==> src/rtl/instr_pkg.sv <==
// rtl/instr_pkg.sv - shared types and widths for the instruction prefetch register
// Default widths here size instr_t; the top may be elaborated with other widths.
package instr_pkg;

  localparam int DATA_W_DEF     = 8;
  localparam int ADDR_BYTES_DEF = 2;
  localparam int IMPLIED_BIT    = DATA_W_DEF - 1;

  typedef enum logic {
    S_OPC  = 1'b0,
    S_ADDR = 1'b1
  } state_t;

  typedef struct packed {
    logic [DATA_W_DEF-1:0]                opcode;
    logic [ADDR_BYTES_DEF*DATA_W_DEF-1:0] addr;
    logic                                 implied;
  } instr_t;

endpackage

==> src/rtl/instr_fifo.sv <==
// rtl/instr_fifo.sv - DEPTH-entry synchronous queue of packed instructions
// Head is combinational from the read slot and forced to zero when empty.
import instr_pkg::*;

module instr_fifo #(
  parameter int W     = $bits(instr_t),
  parameter int DEPTH = 2
) (
  input  logic                       clk,
  input  logic                       reset_n,
  input  logic                       push,
  input  logic [W-1:0]               push_data,
  input  logic                       pop,
  input  logic                       flush,
  output logic [W-1:0]               head,
  output logic [$clog2(DEPTH+1)-1:0] count,
  output logic                       full,
  output logic                       empty
);

  localparam int PW = (DEPTH > 1) ? $clog2(DEPTH) : 1;
  localparam int CW = $clog2(DEPTH+1);

  logic [W-1:0]  mem [DEPTH];
  logic [PW-1:0] wr_ptr;
  logic [PW-1:0] rd_ptr;
  logic [CW-1:0] cnt;
  logic          do_push;
  logic          do_pop;

  assign full    = (cnt == CW'(DEPTH));
  assign empty   = (cnt == '0);
  assign do_push = push & ~full & ~flush;
  assign do_pop  = pop & ~empty & ~flush;
  assign count   = cnt;
  assign head    = empty ? '0 : mem[rd_ptr];

  // Power-of-two depth lets the pointers wrap by natural overflow.
  always_ff @(posedge clk or negedge reset_n) begin
    if (!reset_n) begin
      wr_ptr <= '0;
      rd_ptr <= '0;
      cnt    <= '0;
    end else if (flush) begin
      wr_ptr <= '0;
      rd_ptr <= '0;
      cnt    <= '0;
    end else begin
      if (do_push) wr_ptr <= wr_ptr + PW'(1);
      if (do_pop)  rd_ptr <= rd_ptr + PW'(1);
      if (do_push && !do_pop)      cnt <= cnt + CW'(1);
      else if (do_pop && !do_push) cnt <= cnt - CW'(1);
    end
  end

  always_ff @(posedge clk) begin
    if (do_push) mem[wr_ptr] <= push_data;
  end

endmodule

==> src/rtl/instr_prefetch_reg.sv <==
// rtl/instr_prefetch_reg.sv - byte-serial instruction assembler feeding a prefetch queue
// One opcode byte plus 0 or ADDR_BYTES little-endian operand bytes per instruction.
import instr_pkg::*;

module instr_prefetch_reg #(
  parameter int DATA_W     = DATA_W_DEF,
  parameter int ADDR_BYTES = ADDR_BYTES_DEF,
  parameter int DEPTH      = 2
) (
  input  logic                         clk,
  input  logic                         reset_n,
  input  logic [DATA_W-1:0]            mdr,
  input  logic                         mdr_valid,
  output logic                         mdr_ready,
  input  logic                         flush,
  output logic                         instr_valid,
  input  logic                         instr_ready,
  output logic [DATA_W-1:0]            opcode,
  output logic [ADDR_BYTES*DATA_W-1:0] addr,
  output logic                         implied,
  output logic [$clog2(DEPTH+1)-1:0]   count
);

  localparam int AW       = ADDR_BYTES * DATA_W;
  localparam int EW       = DATA_W + AW + 1;
  localparam int IW       = (ADDR_BYTES > 1) ? $clog2(ADDR_BYTES) : 1;
  localparam int MODE_BIT = (DATA_W == DATA_W_DEF) ? IMPLIED_BIT : DATA_W - 1;
  localparam logic [IW-1:0] LAST_IDX = IW'(ADDR_BYTES - 1);

  state_t            state, state_n;
  logic [IW-1:0]     idx, idx_n;
  logic [DATA_W-1:0] opc_q, opc_n;
  logic [AW-1:0]     addr_q, addr_n;
  logic              accept;
  logic              push;
  logic [EW-1:0]     push_data;
  logic [EW-1:0]     head;
  logic              full;
  logic              empty;

  assign mdr_ready   = ~full & ~flush;
  assign accept      = mdr_valid & mdr_ready;
  assign instr_valid = ~empty;
  assign {opcode, addr, implied} = head;

  always_ff @(posedge clk or negedge reset_n) begin
    if (!reset_n) begin
      state  <= S_OPC;
      idx    <= '0;
      opc_q  <= '0;
      addr_q <= '0;
    end else begin
      state  <= state_n;
      idx    <= idx_n;
      opc_q  <= opc_n;
      addr_q <= addr_n;
    end
  end

  always_comb begin
    state_n   = state;
    idx_n     = idx;
    opc_n     = opc_q;
    addr_n    = addr_q;
    push      = 1'b0;
    push_data = {opc_q, addr_q, 1'b0};
    if (flush) begin
      state_n = S_OPC;
      idx_n   = '0;
    end else if (accept) begin
      case (state)
        S_OPC: begin
          opc_n  = mdr;
          addr_n = '0;
          if (mdr[MODE_BIT]) begin
            push      = 1'b1;
            push_data = {mdr, {AW{1'b0}}, 1'b1};
          end else begin
            state_n = S_ADDR;
            idx_n   = '0;
          end
        end
        S_ADDR: begin
          addr_n[int'(idx)*DATA_W +: DATA_W] = mdr;
          if (idx == LAST_IDX) begin
            push      = 1'b1;
            push_data = {opc_q, addr_n, 1'b0};
            state_n   = S_OPC;
            idx_n     = '0;
          end else begin
            idx_n = idx + IW'(1);
          end
        end
        default: state_n = S_OPC;
      endcase
    end
  end

  instr_fifo #(
    .W     (EW),
    .DEPTH (DEPTH)
  ) u_fifo (
    .clk       (clk),
    .reset_n   (reset_n),
    .push      (push),
    .push_data (push_data),
    .pop       (instr_ready),
    .flush     (flush),
    .head      (head),
    .count     (count),
    .full      (full),
    .empty     (empty)
  );

endmodule

==> config.mk <==
export PLATFORM = ihp-sg13g2
export DESIGN_NAME = instr_prefetch_reg
export DESIGN_NICKNAME = d
export VERILOG_FILES = /design/src/rtl/instr_pkg.sv /design/src/rtl/instr_fifo.sv /design/src/rtl/instr_prefetch_reg.sv
export SDC_FILE = /design/constraint.sdc
export NUM_CORES = 1
export LEC_CHECK = 0
export ABC_CLOCK_PERIOD_IN_PS = 1140
export BUFFER_PORTS_ARGS = -buffer_cell sg13g2_buf_2
export CAP_MARGIN = 20
export CORE_MARGIN = 30
export CORE_UTILIZATION = 50
export DETAILED_ROUTE_END_ITERATION = 8
export PLACE_DENSITY_LB_ADDON = 0.12
export SYNTH_ARGS = -nofsm -noshare
export SYNTH_HDL_FRONTEND = slang
export SYNTH_SLANG_ARGS = --single-unit
==> constraint.sdc <==
create_clock -name clk -period 1.14 [get_ports clk]
set_input_delay 0.057 -clock clk [delete_from_list [all_inputs] [get_ports clk]]
set_output_delay 0.057 -clock clk [all_outputs]
set_load 0.1 [all_outputs]
==> impl_metrics.env, run 1 <==
export IMPL_crit_path_cell_trace="buf_8, nor2_2, buf_8, buf_16, a21oi_2, buf_16"
export IMPL_drt_metal2_wl_mm=8.160
export IMPL_finalNonFillerCells=619
export IMPL_setup_worst_path_start_class="flop"
export IMPL_drive_above_1_share_pct=25.36
export IMPL_yosysWarningCount=1
export IMPL_first_global_vias=3373
export IMPL_post_drt_wl_per_cell_um=23.34
export IMPL_clk_pin_slew_ps=30
export IMPL_synth_common_cells="nand2_1 (80), dfrbpq_1 (78), o21ai_1 (52)"
export IMPL_start_util_pct=51.24
export IMPL_n_antenna_cell=0
export IMPL_drcViolationCount=0
export IMPL_portBuffers=41
export IMPL_hold_path_class="primary input to flop"
export IMPL_cts_buffer_depth=2
export IMPL_yosysSeqAreaShare_pct=53.47
export IMPL_whs_path_depth=3
export IMPL_violations="max-fanout violations, negative setup slack"
export IMPL_dieArea_um2=32240
export IMPL_power_uw=7338
export IMPL_dp_hpwl_mm=10.69
export IMPL_synth_avg_cell_area_um2=16.35
export IMPL_wl_metal3_mm=5.890
export IMPL_fanout_violations=1
export IMPL_path_buf_inv=4
export IMPL_dp_cells=551
export IMPL_r2r_start="u_fifo.count[0]$_DFFE_PN0P_"
export IMPL_clockRootBuffer="buf_4"
export IMPL_crit_family="buffers and inverters"
export IMPL_tapcell_inserted=0
export IMPL_syn_inst=437
export IMPL_synth_most_common_cell="nand2_1"
export IMPL_fin_skew_ps=6.467
export IMPL_hold_viol_final=0
export IMPL_layout_nets=619
export IMPL_fin_area_um2=10140
export IMPL_synth_area_um2=7147
export IMPL_final_antenna_net_count=0
export IMPL_finalWorstSetupSlack_ps=-25.45
export IMPL_grtUsageTotal_pct=5.996
export IMPL_r2r_cells=8
export IMPL_grt_ovfl_total=0
export IMPL_die_h_um=179.6
export IMPL_dpl_cell_area_um2=8671
export IMPL_ir_worst_vdd_mv=10.61
export IMPL_synth_largest_area_cell="dfrbpq_1"
export IMPL_slowest_delay_ps=190
export IMPL_topRoutingLayerUsed="Metal5"
export IMPL_p_leak_uw=0.3317
export IMPL_ff2ff_setup_slack_ps=0
export IMPL_min_to="idx$_DFFE_PN0P_"
export IMPL_cts_tree="done"
export IMPL_die_width_um=179.6
export IMPL_powerDensity_nw_per_um2=723.8
export IMPL_io_pins=42
export IMPL_firstDrtPassIters=4
export IMPL_setup_viol=23
export IMPL_cts_made_buffers=17
export IMPL_coreArea_um2=13950
export IMPL_ys_types=29
export IMPL_routed_wl_mm=14.45
export IMPL_cp_required_ps=1080
export IMPL_vias_per_cell=5.535
export IMPL_htree_levels=4
export IMPL_synth_seq_cells=78
export IMPL_grt_max_degree=17
export IMPL_globalplace_congestion=0.4852
export IMPL_maxSlewViolCount=0
export IMPL_r2r_end="addr_q[4]$_DFFE_PN0P_"
export IMPL_critPathMaxFanout=8
export IMPL_clk_insertion_delay_late_ps=340
export IMPL_worst_setup_path_type="flop to output port"
export IMPL_vias=3426
export IMPL_max_freq_mhz=858.0
export IMPL_antenna_found_initial=0
export IMPL_cap_violations=0
export IMPL_rows=31
export IMPL_fin_crit_ps=1165
export IMPL_critical_path_endpoint_type="output port"
export IMPL_rsz0062_at_grt="yes"
export IMPL_syn2layout_area_growth_pct=41.86
export IMPL_ys_flop_type="dfrbpq_1"
export IMPL_finalCritPeriodShare_pct=102.2
export IMPL_status="finished with violations"
export IMPL_yosysTopAreaCellShare_pct=53.47
export IMPL_cp_slowest_cell="dfrbpq_2"
export IMPL_max_slew_margin_pct=90.28
export IMPL_wl_metal4_um=368
export IMPL_cts_sinks=78
export IMPL_synth_area_top_cells="dfrbpq_1 (53%), nand2_1 (8.1%), o21ai_1 (6.6%), a21oi_1 (3.9%), nand2b_1 (3.4%)"
export IMPL_arrival_ps=1110
export IMPL_grt_first_pass_wirelength_mm=21.83
export IMPL_holdCritStartpoint="flush"
export IMPL_worst_pin_slew_ps=243.8
export IMPL_drt_iter0_markers=208
==> cell families after synthesis <==
logic type | after synthesis | synth area share [%]
xor gates and xnor gates | 2 | 0.4062
DFF | 78 | 53.47
AOI/OAI and AO/OA | 97 | 12.66
muxes | 8 | 2.057
buffers and inverters | 46 | 5.992
other | 1 | 0.1016
and+or+nand+nor | 205 | 25.31
==> layout make-up <==
type	instances	area [um^2]
fill	617	3810
tie	50	362.9
clock inverter	2	10.89
sequential	78	3828
clock buffer	30	486.3
multi-input combinational	312	3063
timing repair buffer	134	2302
inverter	13	85.28
==> worst max path at each step <==
stage                                            from                          end  slack (ps)  cells after the start
after floorplan           u_fifo.count[0]$_DFFE_PN0P_                     addr[12]         -50                      3
after detailed placement            state$_DFFE_PN0P_  u_fifo.mem[1][21]$_DFFE_PP_          30                      4
after global placement                idx$_DFFE_PN0P_  u_fifo.mem[0][11]$_DFFE_PP_          60                      4
final                     u_fifo.count[0]$_DFFE_PN0P_                      addr[2]         -30                      6
after CTS                 u_fifo.count[0]$_DFFE_PN0P_                    opcode[7]         -50                      6
after global routing      u_fifo.count[0]$_DFFE_PN0P_                    opcode[7]        -110                      6
==> placed cells by master (no fill, tap or decap), types with 8 or more instances in the layout <==
cell,instances
nand2_1,79
dfrbpq_1,74
buf_1,55
o21ai_1,52
tiehi,50
buf_8,44
buf_2,30
nand2b_1,27
nor2b_1,26
a21oi_2,25
nor2_1,18
buf_16,18
nor3_2,16
a22oi_1,14
inv_1,13
nor3_1,13
dlygate4sd3_1,9
buf_4,8
==> stage by stage <==
stage / hold WS, ps / TNS [ps] / utilization, % / setup WS (ps)
after floorplan: 109.7 / -913.2 / - / -48.20
after global placement: 273.3 / 0 / 62.16 / 59.01
after detailed placement: 276.0 / 0 / 62.16 / 30.08
after CTS: 17.69 / -609.6 / 69.41 / -48.99
after global routing: 30.08 / -2689 / 72.68 / -107.1
final: 35.92 / -304.5 / 72.68 / -25.45
==> what timing repair did <==
action	in CTS	in global routing
resized for setup	45	39
pin swaps	14	17
setup buffers	7	20
hold buffers	9	0
endpoints found under the setup margin	27	82
endpoints found under the hold margin	25	0
==> metal layers <==
metal	track usage, %	vias to the layer above
Metal1	-	1827
Metal2	15.55	1531
Metal3	9.076	66
Metal4	0.09870	2
Metal5	0	-
==> worst register-to-register path: stages (launching register included) <==
cell and delay [ps]:
dfrbpq_2 200, buf_8 70, buf_1 70, nor2b_2 60, buf_2 90, nor2_2 190, buf_8 150, a22oi_1 70
o21ai_1 110
==> state kept, by name, indices dropped and copies added (netlist names) <==
register and cells:
u_fifo.mem 50, u_fifo.rd_ptr 1, u_fifo.wr_ptr 1, opc_q 8, u_fifo.count 2, idx 1
addr_q 14, state 1
==> where the power goes <==
part | switching, uW | total, uW | internal (uW)
sequential | 163 | 4400 | 4240
combinational | 536 | 990 | 454
clock | 754 | 1940 | 1190
Power figures use the tool's default switching activity.
==> run 2, diff against run 1 <==
- CELL_PAD_IN_SITES_DETAIL_PLACEMENT: default -> 0
- CELL_PAD_IN_SITES_GLOBAL_PLACEMENT: default -> 2
- CORE_UTILIZATION: 50 -> 39
==> impl_metrics.env, run 2 (synthesized netlist as in run 1, its figures left out) <==
export IMPL_status="finished with violations"
export IMPL_violations="max-fanout violations"
export IMPL_max_slew_margin_pct=89.34
export IMPL_coreArea_um2=17840
export IMPL_clk_pin_slew_ps=30
export IMPL_dp_cells=556
export IMPL_hold_viol_final=0
export IMPL_r2r_start="state$_DFFE_PN0P_"
export IMPL_die_width_um=195.4
export IMPL_drt_iter0_markers=103
export IMPL_worst_pin_slew_ps=267.4
export IMPL_io_pins=42
export IMPL_tns_ps=0
export IMPL_clock_power_share_pct=26.5
export IMPL_setup_worst_path_start_class="flop"
export IMPL_final_common_cell="nand2_1"
export IMPL_cts_made_buffers=17
export IMPL_rows=35
export IMPL_start_util_pct=40.05
export IMPL_ir_worst_vdd_mv=11.38
export IMPL_first_global_vias=3478
export IMPL_clk_insertion_delay_late_ps=330
export IMPL_crit_top_cell="buf_16"
export IMPL_vias_per_cell=5.376
export IMPL_drive_above_1_share_pct=23.60
export IMPL_max_freq_mhz=877.8
export IMPL_setup_viol=0
export IMPL_clockRootBuffer="buf_4"
export IMPL_final_antenna_net_count=0
export IMPL_n_antenna_cell=0
export IMPL_startpoint="u_fifo.rd_ptr$_DFFE_PN0P_"
export IMPL_r2r_cells=6
export IMPL_largest_register_ffs=50
export IMPL_holdCritStartpoint="mdr[7]"
export IMPL_firstDrtPassIters=4
export IMPL_antenna_found_initial=0
export IMPL_cts_sinks=78
export IMPL_portBuffers=41
export IMPL_p_leak_uw=0.5642
export IMPL_cp_required_ps=1080
export IMPL_hold_path_class="primary input to flop"
export IMPL_critical_path_endpoint_type="output port"
export IMPL_layout_nets=623
export IMPL_drcViolationCount=0
export IMPL_vias=3349
export IMPL_fin_crit_ps=1139
export IMPL_grt_max_degree=17
export IMPL_fin_skew_ps=9.781
export IMPL_cts_buffer_depth=2
export IMPL_crit_path_cell_trace="buf_8, buf_16, buf_16, nand2b_1, a21oi_2, buf_16"
export IMPL_grt_first_pass_wirelength_mm=22.49
export IMPL_ff2ff_setup_slack_ps=30
export IMPL_slowest_delay_ps=200
export IMPL_arrival_ps=1080
export IMPL_finalCritPeriodShare_pct=99.93
export IMPL_dp_hpwl_mm=11.01
export IMPL_wl_metal3_mm=6.456
export IMPL_rsz0062_at_grt="yes"
export IMPL_dieArea_um2=38170
export IMPL_tapcell_inserted=0
export IMPL_p_int_uw=5876
export IMPL_cp_slowest_cell="dfrbpq_2"
export IMPL_die_h_um=195.4
export IMPL_final_cell_mix="nand2_1 (80), dfrbpq_1 (75), buf_1 (62)"
export IMPL_top_regs="u_fifo.mem x50, addr_q x14, opc_q x8"
export IMPL_power_uw=7309
export IMPL_p_switching_uw=1432
export IMPL_post_drt_wl_per_cell_um=23.33
export IMPL_grt_ovfl_total=0
export IMPL_htree_levels=4
export IMPL_crit_path_end="addr[2]"
export IMPL_routed_wl_mm=14.53
export IMPL_sequentialPowerShare_pct=60.1
export IMPL_grtUsageTotal_pct=5.093
export IMPL_r2r_end="u_fifo.mem[1][21]$_DFFE_PP_"
export IMPL_cap_violations=0
export IMPL_worst_setup_path_type="flop to output port"
export IMPL_wl_metal4_um=102
export IMPL_drt_metal2_wl_mm=7.973
export IMPL_cts_tree="done"
export IMPL_powerDensity_nw_per_um2=727.1
export IMPL_largest_register="u_fifo.mem"
export IMPL_combPwrFrac_pct=13.3
export IMPL_globalplace_congestion=0.4820
export IMPL_syn2layout_area_growth_pct=40.65
export IMPL_critPathMaxFanout=8
export IMPL_maxSlewViolCount=0
export IMPL_finalNonFillerCells=623
export IMPL_fanout_violations=1
export IMPL_swShare_pct=19.59
==> run 2: cell types whose count changed in the layout (fill, tap and decap cells not counted), sizes merged <==
cell         before  now
dlygate4sd3       9   10
buf             155  158
==> run 2: per-stage QoR <==
step | setup WS [ps] | area (um^2) | hold slack, ps | util (%)
after floorplan | -48.20 | 7666 | 109.7 | -
after global placement | -26.53 | 8687 | 231.6 | 48.68
after detailed placement | -65.91 | 8687 | 231.8 | 48.68
after CTS | -68.54 | 9691 | 33.10 | 54.31
after global routing | -74.28 | 10050 | 51.59 | 56.33
final | 0.8269 | 10050 | 44.57 | 56.33
==> run 2: worst min path at each step <==
stage	slack (ps)	to	cells after the start
4_1_cts	30	u_fifo.mem[1][16]$_DFFE_PP_	4
2_1_floorplan	110	idx$_DFFE_PN0P_	1
5_1_grt	50	addr_q[7]$_DFFE_PN0P_	4
3_3_place_gp	230	u_fifo.count[0]$_DFFE_PN0P_	2
3_5_place_dp	230	u_fifo.count[0]$_DFFE_PN0P_	2
6_report	40	u_fifo.mem[1][16]$_DFFE_PP_	4
==> run 2: what timing repair did <==
item,in CTS,in global routing
endpoints found under the setup margin,49,52
setup buffers,5,21
resized for setup,37,25
pin swaps,11,10
hold endpoints to repair,25,0
hold buffers,10,0
==> run 2: area by class of cell <==
class | count | area, um^2
clock inverters | 2 | 10.89
fillers | 992 | 7793
tie cells | 50 | 362.9
flip-flops and latches | 78 | 3827
inverters | 13 | 83.46
repair buffers | 138 | 2243
clock buffers | 30 | 486.3
multi-input cells | 312 | 3039
==> run 2: critical path, delay by kind of cell, from the launching register on <==
kind	cells	cell delay (ps)
DFF	1	200
and+or+nand+nor	1	90
AOI/OAI and AO/OA	1	110
buffers and inverters	4	360
==> run 2: routing by layer <==
layer	vias to the layer above	track usage (%)	share of wire, %
Metal2	1494	12.40	55
Metal1	1833	-	-
Metal3	22	8.391	44
Metal5	-	0	0
Metal4	0	0	0.70
==> run 2: power groups by stage <==
stage	Clock [uW]	Sequential, uW	Combinational (uW)
after CTS	2000	4400	927
after global routing	2090	4420	1060
after floorplan	0	4390	606
after detailed placement	0	4440	842
after global placement	0	4430	831
final	1940	4400	974
==> run 3, diff against run 2 <==
- SETUP_SLACK_MARGIN: default -> 0.4
==> impl_metrics.env, run 3 (synthesized netlist as in run 1, its figures left out) <==
export IMPL_status="finished with violations"
export IMPL_violations="max-fanout violations"
export IMPL_coreArea_um2=17840
export IMPL_setup_viol=0
export IMPL_tns_ps=0
export IMPL_r2r_cells=8
export IMPL_sequentialPowerShare_pct=59.2
export IMPL_first_global_vias=3722
export IMPL_globalplace_congestion=0.4874
export IMPL_swShare_pct=20.20
export IMPL_combPwrFrac_pct=14.8
export IMPL_n_antenna_cell=0
export IMPL_antenna_found_initial=0
export IMPL_cts_buffer_depth=2
export IMPL_vias=3443
export IMPL_final_common_cell="dfrbpq_1"
export IMPL_final_antenna_net_count=0
export IMPL_ff2ff_setup_slack_ps=20
export IMPL_setup_worst_path_start_class="flop"
export IMPL_cts_sinks=78
export IMPL_clock_power_share_pct=26.0
export IMPL_top_regs="u_fifo.mem x50, addr_q x14, opc_q x8"
export IMPL_cp_required_ps=1080
export IMPL_fin_skew_ps=3.587
export IMPL_die_width_um=195.4
export IMPL_cp_slowest_cell="dfrbpq_2"
export IMPL_critical_path_endpoint_type="output port"
export IMPL_whs_path_depth=4
export IMPL_hold_path_class="primary input to flop"
export IMPL_post_drt_wl_per_cell_um=23.48
export IMPL_portBuffers=41
export IMPL_grt_first_pass_wirelength_mm=23.91
export IMPL_io_pins=42
export IMPL_ir_worst_vdd_mv=5.495
export IMPL_grt_max_degree=17
export IMPL_worst_pin_slew_ps=214.5
export IMPL_critPathMaxFanout=8
export IMPL_powerDensity_nw_per_um2=664.6
export IMPL_clk_insertion_delay_late_ps=330
export IMPL_slowest_delay_ps=190
export IMPL_finalCritPeriodShare_pct=98.31
export IMPL_fin_util_pct=63.11
export IMPL_p_leak_uw=0.5236
export IMPL_start_util_pct=40.05
export IMPL_routed_wl_mm=15.17
export IMPL_fin_crit_ps=1121
export IMPL_largest_register="u_fifo.mem"
export IMPL_drive_above_1_share_pct=40.25
export IMPL_regArea_um2=3830
export IMPL_layout_nets=646
export IMPL_htree_levels=4
export IMPL_max_freq_mhz=892.3
export IMPL_grtUsageTotal_pct=5.340
export IMPL_hold_viol_final=0
export IMPL_finalWorstSetupSlack_ps=19.28
export IMPL_arrival_ps=1060
export IMPL_p_int_uw=5972
export IMPL_dp_hpwl_mm=11.00
export IMPL_rows=35
export IMPL_multiInputGateArea_um2=3402
export IMPL_vias_per_cell=5.330
export IMPL_die_h_um=195.4
export IMPL_cts_made_buffers=17
export IMPL_cap_violations=0
export IMPL_syn2layout_area_growth_pct=57.58
export IMPL_clockRootBuffer="buf_4"
export IMPL_dieArea_um2=38170
export IMPL_grt_ovfl_total=0
export IMPL_crit_path_cell_trace="buf_8, nor2_2, buf_8, buf_16, a21oi_2, buf_16"
export IMPL_cts_tree="done"
export IMPL_clk_pin_slew_ps=30
export IMPL_tapcell_inserted=0
export IMPL_p_switching_uw=1512
export IMPL_largest_register_ffs=50
export IMPL_dp_slack_ps=-11.07
export IMPL_worst_setup_path_type="flop to output port"
export IMPL_fanout_violations=1
export IMPL_firstDrtPassIters=4
export IMPL_drcViolationCount=0
export IMPL_drt_iter0_markers=115
export IMPL_final_cell_mix="dfrbpq_1 (73), buf_8 (60), buf_1 (55)"
export IMPL_rsz0062_at_grt="yes"
export IMPL_nFillCells=878
export IMPL_max_slew_margin_pct=91.45
export IMPL_maxSlewViolCount=0
-- run 3: cell types whose count changed in the layout (fill, tap and decap cells not counted), sizes merged --
cell	change
buf	+24
dlygate4sd3	-1
-- run 3: what timing repair did --
item                                    in CTS  in global routing
resized for setup                          158                 43
hold endpoints to repair                    19                  0
setup buffers                               30                 17
cloned                                       0                  0
endpoints found under the setup margin     107                107
pin swaps                                   36                 25
hold buffers                                 9                  0
-- run 3: cell type report --
class,count,share of cell area [%]
clock inverter,2,0.09666
tie,50,3.222
clock buffer,30,4.318
sequential,78,34.01
inverter,13,0.8861
multi-input combinational,312,30.21
timing repair buffer,161,27.26
-- run 3: through the flow --
step / instances / total power [uW] / area (um^2) / hold slack [ps]
floorplan: 486 / 5051 / 7989 / 106.9
global placement: 558 / 5270 / 8773 / 272.9
detailed placement: 558 / 5291 / 8773 / 276.1
CTS: 629 / 7473 / 10840 / 27.81
global route: 646 / 7769 / 11260 / 39.29
finish: 646 / 7485 / 11260 / 54.05
-- run 3: final timing paths --
path | from | to
hold / removal | mdr[7] | addr_q[7]$_DFFE_PN0P_
max in group asynchronous | reset_n | opc_q[2]$_DFFE_PN0P_
hold reg to reg | u_fifo.mem[0][13]$_DFFE_PP_ | u_fifo.mem[0][13]$_DFFE_PP_
setup / recovery | u_fifo.count[0]$_DFFE_PN0P_ | addr[3]
setup reg to reg | u_fifo.count[1]$_DFFE_PN0P_ | addr_q[10]$_DFFE_PN0P_
min in group asynchronous | reset_n | state$_DFFE_PN0P_
-- run 3: power by group through the flow --
| stage | clock, uW | combinational [uW] | sequential, uW |
|---|---|---|---|
| floorplan | 0 | 643 | 4410 |
| global placement | 0 | 825 | 4450 |
| CTS | 1990 | 1060 | 4430 |
| detailed placement | 0 | 838 | 4450 |
| finish | 1950 | 1100 | 4430 |
| global route | 2100 | 1200 | 4470 |
-- run 3: routing by layer --
metal	GRT usage (%)	share of wire [%]	up-vias	wire (um)
Metal3	8.525	43	39	6458
Metal2	13.34	56	1523	8494
Metal1	-	-	1881	-
Metal4	0.01142	1.4	0	216
Metal5	0	0	-	0
-- run 3: critical path, delay by kind of cell, from the launching register on --
kind	cells	cell delay (ps)
simple gates	1	100
buf+inv	4	390
compound gates	1	50
flops	1	190
